## src/rtl/mips_cpu_hilo_pkg.sv

```systemverilog
// Shared constants for the HI/LO multiply/divide unit: op codes, FSM states,
// data width and the divide-by-zero LO value.
package mips_cpu_hilo_pkg;

  localparam int unsigned XLEN = 32;

  localparam logic [3:0] OP_NOP   = 4'd0;
  localparam logic [3:0] OP_MULT  = 4'd1;
  localparam logic [3:0] OP_MULTU = 4'd2;
  localparam logic [3:0] OP_DIV   = 4'd3;
  localparam logic [3:0] OP_DIVU  = 4'd4;
  localparam logic [3:0] OP_MTHI  = 4'd5;
  localparam logic [3:0] OP_MTLO  = 4'd6;
  localparam logic [3:0] OP_MADD  = 4'd7;
  localparam logic [3:0] OP_MADDU = 4'd8;

  localparam logic [XLEN-1:0] DIV0_LO_DEFAULT = 32'hFFFF_FFFF;

  typedef enum logic [1:0] {
    ST_IDLE    = 2'd0,
    ST_DIV_RUN = 2'd1,
    ST_DIV_FIX = 2'd2
  } hilo_state_t;

  function automatic logic [XLEN-1:0] neg_if(input logic neg, input logic [XLEN-1:0] v);
    return neg ? -v : v;
  endfunction

endpackage

```

## src/rtl/mips_cpu_divider.sv

```systemverilog
// Iterative radix-2 restoring divider on unsigned magnitudes; one quotient bit
// per clock after the load edge. o_done flags the cycle whose edge retires the final step.
module mips_cpu_divider
  import mips_cpu_hilo_pkg::*;
#(
  parameter int unsigned ITERS = XLEN
) (
  input  logic            clk,
  input  logic            reset,
  input  logic            i_start,
  input  logic [XLEN-1:0] i_dividend,
  input  logic [XLEN-1:0] i_divisor,
  output logic            o_busy,
  output logic            o_done,
  output logic [XLEN-1:0] o_quotient,
  output logic [XLEN-1:0] o_remainder
);

  localparam int unsigned CW = $clog2(ITERS + 1);

  logic [CW-1:0]   r_cnt;
  logic            r_run;
  logic [XLEN-1:0] r_q;
  logic [XLEN-1:0] r_d;
  logic [XLEN-1:0] r_rem;

  logic [XLEN:0]   w_shift;
  logic [XLEN:0]   w_diff;
  logic            w_fits;

  // Dividend bits shift out of r_q while quotient bits shift in behind them.
  assign w_shift = {r_rem, r_q[XLEN-1]};
  assign w_diff  = w_shift - {1'b0, r_d};
  assign w_fits  = ~w_diff[XLEN];

  assign o_busy      = r_run;
  assign o_done      = r_run && (r_cnt == CW'(ITERS - 1));
  assign o_quotient  = r_q;
  assign o_remainder = r_rem;

  always_ff @(posedge clk) begin
    if (reset) begin
      r_cnt <= '0;
      r_run <= 1'b0;
      r_q   <= '0;
      r_d   <= '0;
      r_rem <= '0;
    end else if (i_start) begin
      r_cnt <= '0;
      r_run <= 1'b1;
      r_q   <= i_dividend;
      r_d   <= i_divisor;
      r_rem <= '0;
    end else if (r_run) begin
      r_rem <= w_fits ? w_diff[XLEN-1:0] : w_shift[XLEN-1:0];
      r_q   <= {r_q[XLEN-2:0], w_fits};
      r_cnt <= r_cnt + CW'(1);
      if (o_done) r_run <= 1'b0;
    end
  end

endmodule

```

## src/rtl/mips_cpu_hilo_unit.sv

```systemverilog
// MIPS HI/LO unit: single-cycle MULT/MULTU/MTHI/MTLO, 33-cycle DIV/DIVU.
// Define MIPS_CPU_HILO_MADD_EN to enable MADD/MADDU accumulation into {hi,lo}.
//
// state      | meaning
// ST_IDLE    | accepts start; single-cycle ops update hi/lo here
// ST_DIV_RUN | divider iterating on operand magnitudes
// ST_DIV_FIX | signs applied, quotient/remainder written to lo/hi
module mips_cpu_hilo_unit
  import mips_cpu_hilo_pkg::*;
#(
  parameter int unsigned     DIV_ITERS = XLEN,
  parameter logic [XLEN-1:0] DIV0_LO   = DIV0_LO_DEFAULT
) (
  input  logic            clk,
  input  logic            reset,
  input  logic            start,
  input  logic [3:0]      op,
  input  logic [XLEN-1:0] op_a,
  input  logic [XLEN-1:0] op_b,
  output logic            busy,
  output logic            done,
  output logic [XLEN-1:0] hi,
  output logic [XLEN-1:0] lo
);

  hilo_state_t r_state;
  hilo_state_t w_state_nxt;

  logic [XLEN-1:0]   r_hi;
  logic [XLEN-1:0]   r_lo;
  logic              r_done;
  logic              r_neg_q;
  logic              r_neg_r;

  logic              w_accept;
  logic              w_div_op;
  logic              w_div_go;
  logic              w_mul_signed;
  logic              w_a_neg;
  logic              w_b_neg;
  logic [XLEN-1:0]   w_a_mag;
  logic [XLEN-1:0]   w_b_mag;
  logic [2*XLEN-1:0] w_mul_a;
  logic [2*XLEN-1:0] w_mul_b;
  logic [2*XLEN-1:0] w_prod;
  logic              w_div_busy;
  logic              w_div_last;
  logic [XLEN-1:0]   w_quo;
  logic [XLEN-1:0]   w_rem;

  assign w_accept     = start && (r_state == ST_IDLE);
  assign w_div_op     = (op == OP_DIV) || (op == OP_DIVU);
  assign w_div_go     = w_accept && w_div_op && (op_b != '0);
  assign w_mul_signed = (op == OP_MULT) || (op == OP_MADD);

  assign w_a_neg = (op == OP_DIV) && op_a[XLEN-1];
  assign w_b_neg = (op == OP_DIV) && op_b[XLEN-1];
  assign w_a_mag = neg_if(w_a_neg, op_a);
  assign w_b_mag = neg_if(w_b_neg, op_b);

  // Low 64 bits of the product of sign/zero-extended operands serve both MULT and MULTU.
  assign w_mul_a = {{XLEN{w_mul_signed & op_a[XLEN-1]}}, op_a};
  assign w_mul_b = {{XLEN{w_mul_signed & op_b[XLEN-1]}}, op_b};
  assign w_prod  = w_mul_a * w_mul_b;

`ifdef MIPS_CPU_HILO_MADD_EN
  logic [2*XLEN-1:0] w_acc;
  assign w_acc = {r_hi, r_lo} + w_prod;
`endif

  mips_cpu_divider #(
    .ITERS(DIV_ITERS)
  ) u_divider (
    .clk        (clk),
    .reset      (reset),
    .i_start    (w_div_go),
    .i_dividend (w_a_mag),
    .i_divisor  (w_b_mag),
    .o_busy     (w_div_busy),
    .o_done     (w_div_last),
    .o_quotient (w_quo),
    .o_remainder(w_rem)
  );

  always_ff @(posedge clk) begin
    if (reset) r_state <= ST_IDLE;
    else       r_state <= w_state_nxt;
  end

  always_comb begin
    w_state_nxt = r_state;
    case (r_state)
      ST_IDLE:    if (w_div_go) w_state_nxt = ST_DIV_RUN;
      ST_DIV_RUN: if (w_div_last) w_state_nxt = ST_DIV_FIX;
      ST_DIV_FIX: w_state_nxt = ST_IDLE;
      default:    w_state_nxt = ST_IDLE;
    endcase
  end

  always_ff @(posedge clk) begin
    if (reset) begin
      r_hi    <= '0;
      r_lo    <= '0;
      r_done  <= 1'b0;
      r_neg_q <= 1'b0;
      r_neg_r <= 1'b0;
    end else begin
      r_done <= 1'b0;
      if (r_state == ST_DIV_FIX) begin
        r_lo   <= neg_if(r_neg_q, w_quo);
        r_hi   <= neg_if(r_neg_r, w_rem);
        r_done <= 1'b1;
      end else if (w_accept) begin
        case (op)
          OP_MULT, OP_MULTU: begin
            {r_hi, r_lo} <= w_prod;
            r_done       <= 1'b1;
          end
          OP_MTHI: begin
            r_hi   <= op_a;
            r_done <= 1'b1;
          end
          OP_MTLO: begin
            r_lo   <= op_a;
            r_done <= 1'b1;
          end
          OP_DIV, OP_DIVU: begin
            if (op_b == '0) begin
              r_hi   <= op_a;
              r_lo   <= DIV0_LO;
              r_done <= 1'b1;
            end else begin
              r_neg_q <= w_a_neg ^ w_b_neg;
              r_neg_r <= w_a_neg;
            end
          end
`ifdef MIPS_CPU_HILO_MADD_EN
          OP_MADD, OP_MADDU: begin
            {r_hi, r_lo} <= w_acc;
            r_done       <= 1'b1;
          end
`endif
          default: ;
        endcase
      end
    end
  end

  assign busy = (r_state != ST_IDLE) || w_div_busy;
  assign done = r_done;
  assign hi   = r_hi;
  assign lo   = r_lo;

endmodule

```

## config.mk

```make
export PLATFORM = asap7
export DESIGN_NAME = mips_cpu_hilo_unit
export DESIGN_NICKNAME = d
export VERILOG_FILES = /design/src/rtl/mips_cpu_hilo_pkg.sv /design/src/rtl/mips_cpu_divider.sv /design/src/rtl/mips_cpu_hilo_unit.sv
export SDC_FILE = /design/constraint.sdc
export NUM_CORES = 2
export LEC_CHECK = 0
export BUFFER_PORTS_ARGS = -buffer_cell BUFx4_ASAP7_75t_R
export CORE_MARGIN = 2
export CORE_UTILIZATION = 60
export CORNER = TC
export DETAILED_ROUTE_END_ITERATION = 6
export GPL_TIMING_DRIVEN = 0
export PLACE_DENSITY = 0.79
export SYNTH_ARGS = -nofsm -noshare
export SYNTH_HDL_FRONTEND = slang
export SYNTH_SLANG_ARGS = --single-unit
```

## constraint.sdc

```tcl
# times in ps, capacitances in fF
create_clock -name clk -period 3100 [get_ports clk]
set_input_delay 0 -clock clk [delete_from_list [all_inputs] [get_ports clk]]
set_output_delay 0 -clock clk [all_outputs]
set_load 1 [all_outputs]
```

## Yosys cells after proc, flatten, opt, wreduce, memory -nomap -nowiden

Cells that the tools add are included.

- Logic and storage cells: 87
- Output and inout port bits: 66
- Flip-flop bits (word level): 172
- Input port bits: 71

- Multiply operators: 1
- Mux-type cells: 25
- Reductions and logical operators: 25
- Equal/unequal tests: 13
- Add/subtract/negate cells: 6
- Bitwise gates (word level): 6

Operators by type and width:

| kind | number |
|---|---|
| $mux W32 | 13 |
| $pmux W32 S3 | 2 |
| $neg A32 Y32 | 4 |
| $mul A33 B33 Y64 | 1 |
| $sub A33 B32 Y33 | 1 |
| $logic_not A32 Y1 | 1 |
| $reduce_bool A32 Y1 | 1 |
| $eq A4 B3 Y1 const B | 4 |
| $eq A4 B2 Y1 const B | 2 |
| $reduce_bool A4 Y1 | 2 |
| $add A6 B1 Y6 const B | 1 |
| $eq A6 B5 Y1 const B | 1 |
| $logic_and A1 B1 Y1 | 6 |
| $mux W1 | 6 |
| $reduce_and A3 Y1 | 2 |
| $reduce_bool A2 Y1 | 3 |
| $reduce_or A2 Y1 | 3 |
| $eq A4 B1 Y1 const B | 1 |
| $mux W2 | 2 |
| $ne A2 B1 Y1 const B | 2 |
| $pmux W2 S2 | 1 |
| $reduce_and A4 Y1 | 1 |
| $reduce_or A4 Y1 | 1 |
| $logic_or A1 B1 Y1 | 3 |
| 9 further kinds | 12 |

## Logic depth before layout (Yosys ltp)

- Word-level depth: 7
- Depth in mapped cells: 36
- Gate-level depth less buffers: 32

## By module

A second synthesis with hierarchy kept.

- Cell total of the unflattened synthesis: 7138
- Area total of the unflattened synthesis: 759.181 um2

Modules (own cells, without submodules):

| module | times used | sequential area each (um2) | area each (um2) | cells an instance |
|---|---|---|---|---|
| mips_cpu_hilo_unit | 1 | 20.120 | 653.301 | 6281 |
| mips_cpu_divider | 1 | 30.035 | 105.880 | 857 |

## Least setup slack after synthesis

OpenSTA, ideal clock, no wires.

- Path type: input -> register
- From: in op[2]
- To: reg r_hi[30] (netlist: hi[30])
- Library setup time: 17.4 ps
- Data required time: 3082.6 ps
- Slack: 1927.3 ps
- Stages: 34
- Path buffers: 5
- Arrival time: 1155.3 ps
- Path through: BUFx2 XOR2x2 OR3x1 BUFx2 BUFx2 BUFx2 BUFx2 OAI21x1 AO21x1 FAx1 AND2x2 OR4x1 XNOR2x2 XNOR2x2 INVx1 FAx1 INVx1 FAx1 INVx1 FAx1 INVx1 FAx1 XOR2x2 AND2x2 INVx1 OA21x2 OA21x2 OA21x2 OA21x2 OA21x2 OA21x2 XNOR2x2 AOI21x1 OA21x2

- Longest elaborated chain between the ends: 7
- Elaborated cells between the ends (all ways): 18
- Classes of those cells: 1 x mul; 7 x eq/ne; 3 x mux; 2 x bitwise; 5 x reduce/logical

Ends and longest elaborated chain:

| what | line | source |
|---|---|---|
| start, declared | mips_cpu_hilo_unit.sv:17 | `input logic [3:0] op,` |
| $eq A4 B1 Y1 or $eq A4 B3 Y1 (tied branches) | mips_cpu_hilo_unit.sv:54, mips_cpu_hilo_unit.sv:114 |  |
| $logic_or A1 B1 Y1 | mips_cpu_hilo_unit.sv:54 | `assign w_mul_signed = (op == OP_MULT) \|\| (op == OP_MADD);` |
| $and A1 B1 Y1 (on tied branches) | mips_cpu_hilo_unit.sv:62, mips_cpu_hilo_unit.sv:63 |  |
| $mul A33 B33 Y64 | mips_cpu_hilo_unit.sv:64 | `assign w_prod = w_mul_a * w_mul_b;` |
| $pmux W32 S3 | mips_cpu_hilo_unit.sv:114 | `case (op)` |
| $mux W32 | mips_cpu_hilo_unit.sv:113 | `end else if (w_accept) begin` |
| $mux W32 | mips_cpu_hilo_unit.sv:109 | `if (r_state == ST_DIV_FIX) begin` |
| end signal, assigned | mips_cpu_hilo_unit.sv:111 | `r_hi <= neg_if(r_neg_r, w_rem);` |
| end signal, assigned | mips_cpu_hilo_unit.sv:116 | `{r_hi, r_lo} <= w_prod;` |
| end signal, assigned | mips_cpu_hilo_unit.sv:120 | `r_hi <= op_a;` |
| end, declared | mips_cpu_hilo_unit.sv:29 | `logic [XLEN-1:0] r_hi;` |

Parallel ways exist; a longest one is shown, timed or not. The select of a mux whose other input is x is not followed.
A chain may end at the register's enable or synchronous reset.

## Final worst setup path

- From: in op_a[31]
- To: reg r_hi[30] (netlist: hi[30])

- Longest elaborated chain between the ends: 5

Ends and longest elaborated chain:

| what | line | source |
|---|---|---|
| start, declared | mips_cpu_hilo_unit.sv:18 | `input logic [XLEN-1:0] op_a,` |
| $and A1 B1 Y1 | mips_cpu_hilo_unit.sv:62 | `assign w_mul_a = {{XLEN{w_mul_signed & op_a[XLEN-1]}}, op_a};` |
| $mul A33 B33 Y64 * | mips_cpu_hilo_unit.sv:64 |  |
| $pmux W32 S3 * | mips_cpu_hilo_unit.sv:114 |  |
| $mux W32 * | mips_cpu_hilo_unit.sv:113 |  |
| $mux W32 * | mips_cpu_hilo_unit.sv:109 |  |

Mark *: on every way between the ends. The rest lies on a longest branch, timed or not. The select of a mux whose other input is x is not followed.

==> qor.yml <==
synth:
  synth_top_cells_by_count: "INVx1, AND2x2, FAx1"
  yosys.area_share.simple: 0.235
  synth.area.top_cells: "FAx1, AND2x2, INVx1"
  synth_top_area_frac: 0.279
  ys_warn_count: 1
  yosys.cell_types.count: 40
  netlist_area_sq_um: 746
  synth_ff_type: "DFFHQNx1"
  yosysTopAreaCell: "FAx1"
  ys_seq_elements: 172
  yosysMostFrequentCell: "INVx1"
  synth_xor_area_frac: 0.129
  synth_compound_area_frac: 0.108
  synthCells: 7038
  synth.yosys.seq_area_share: 0.0672
  synth_area_per_cell_sq_um: 0.106
  synthArstFlopShare: 0
  synth_fa_ha_area_frac: 0.306
  synth_comb_area_leader: "adder cells"
  synth_fp_nets: 8129
floorplan:
  start_util: 0.604
  std_cell_rows: 130
  fp.dieW_um: 39.3
  coreArea_sq_um: 1240
  die_h_um: 39.3
  die_area_sq_um: 1540
  boundaryPins: 137
clocking:
  post-cts-setup-buffers: 0
  cts_num_sinks: 172
  clkLatencyLatePin_ps: 83
  clockRootBuffer: "BUFx8"
  htreeDepth: 4
  cts_buffers: 17
  cts_resized: 0
  ctsHoldBuffers: 13
  cts_tree: "built"
  clock_path_buffers: 2
  clk_pin_slew_ps: 15
timing:
  min_period_ps: 1347
  max_freq_ghz: 0.743
  tightest_slew_ps: 314
  setup_viol_count_final: 0
  slew_violations: 0
  rsz0062_at_grt: "false"
  skew_ps: 7.99
  finalSetupTns_ps: 0
  fin_crit_sh: 0.434
  max-slew-margin-rel: 0.0175
  setup_slack_ps: 1753
  hold_viol: 0
global_route:
  grt_usage: 0.178
  busiest_layer: "M3"
  use_m4: 0.0946
  grt_max_degree: 17
  grt_remaining_overflow: 0
  use_m2: 0.355
  grt_pass1_vias: 53500
  grtUsagem3: 0.359
  grt_pass1_wl_um: 32900
placement:
  routabilityCongestion: 0.697
  placed_cell_area_sq_um: 767
  dpl_worst_slack_ps: 1699
  port_buffers: 111
  hpwlAfterDp_um: 19400
layout:
  diodes: 0
  fin_nets: 8272
  final_area_sq_um: 777
  drive_above_1_share: 0.395
  syn_to_final_growth_pct: 4.12
critical_path:
  critPathArrivalTime_ps: 1411
  end_kind: "register"
  cp-start-kind: "input pin"
  required_ps: 3164
  critical_path_class: "in2reg"
  cpMaxStageDelayCell: "INVx1"
  path_max_fanout: 14
  cp_common_cell: "OA21x2"
  slowest_delay_ps: 131
detailed_routing:
  drt_iter0_markers: 1675
  drt-vias-per-instance: 7.76
  firstDrtPassIters: 6
  ant_nets: 0
  dr_total_vias: 58400
  drc: 0
  wl_um: 22900
  avgRoutedWirePerCell_um: 3.05
status:
  status: "completed"
run:
  drv_cap: 0
worst_hold_path:
  hold_class: "in2reg"
metal layers:
layer  share of wire  routed length, um  up-vias
M4              0.21               4810      936
M2              0.25               5680    32400
M7            0.0025                 58        -
M5             0.064               1460       82
M3              0.47              10900     6386
M6            0.0023                 52       14
M1                 -                  -    18600
cells by family (layout without fill, tap and decap cells):
group                      Yosys count  in the layout
and+or+nand+nor                   1988           1988
xor gates and xnor gates           600            600
buffers and inverters             2369           2524
DFF                                172            172
AOI/OAI and AO/OA                  734            734
adders and majority gates         1175           1175
layout make-up:
type,count,area [sq um]
flip-flops and latches,172,50.2
inverters,1970,86.2
plain buffers,399,29.2
fillers,6525,459
multi-input cells,4497,581
repair buffers,124,12.3
clock buffers,24,7.68
clock inverters,7,1.27
well taps,326,9.51
through the flow:
step                utilization  cells  hold slack, ps
global route              0.629   7519            5.05
floorplan                     -   7038            18.9
finish                    0.629   7519            2.15
CTS                       0.629   7519           0.574
detailed placement        0.621   7475            49.2
global placement          0.621   7475            49.2
cells in the final DEF, fill, tap and decap left out, drive strengths merged, types with 34 or more instances in the layout:
cell / n
INV: 1975
AO21: 206
AO221: 40
NOR2: 202
NAND2: 308
AOI21: 34
BUF: 547
OA21: 190
MAJ: 155
DFFHQN: 172
OR3: 101
OR2: 113
OA211: 136
AND3: 119
OAI21: 65
XNOR2: 405
FA: 1020
AND2: 1085
XOR2: 195
sequential cells by signal, summed over array words and instances, names as in the netlist:
signal / cells
done: 1
hi: 32
lo: 32
r_neg_q: 1
r_neg_r: 1
r_state: 2
u_divider.o_busy: 1
u_divider.o_quotient: 32
u_divider.o_remainder: 32
u_divider.r_cnt: 6
u_divider.r_d: 32
critical path, delay by kind of cell:
kind | cells | cell delay, ps
fa+ha+maj | 5 | 384
buf+inv | 10 | 433
xor+xnor | 5 | 237
compound gates | 9 | 209
simple gates | 4 | 117
worst paths after layout:
kind | startpoint | end | slack, ps | depth (start not counted)
worst max-delay path | op_a[31] | hi[30]$_SDFFE_PP0P_ | 1753 | 33
worst min-delay path | reset | u_divider.o_quotient[1]$_SDFFE_PP0P_ | 2 | 4
worst min register to register | lo[26]$_SDFFE_PP0P_ | lo[26]$_SDFFE_PP0P_ | 59 | 1
worst max register to register | u_divider.o_quotient[31]$_SDFFE_PP0P_ | u_divider.o_remainder[13]$_SDFFE_PP0P_ | 2395 | 18
Power is not shown: default switching activity piles up to over one toggle a cycle in this logic, so the estimate is an artifact.
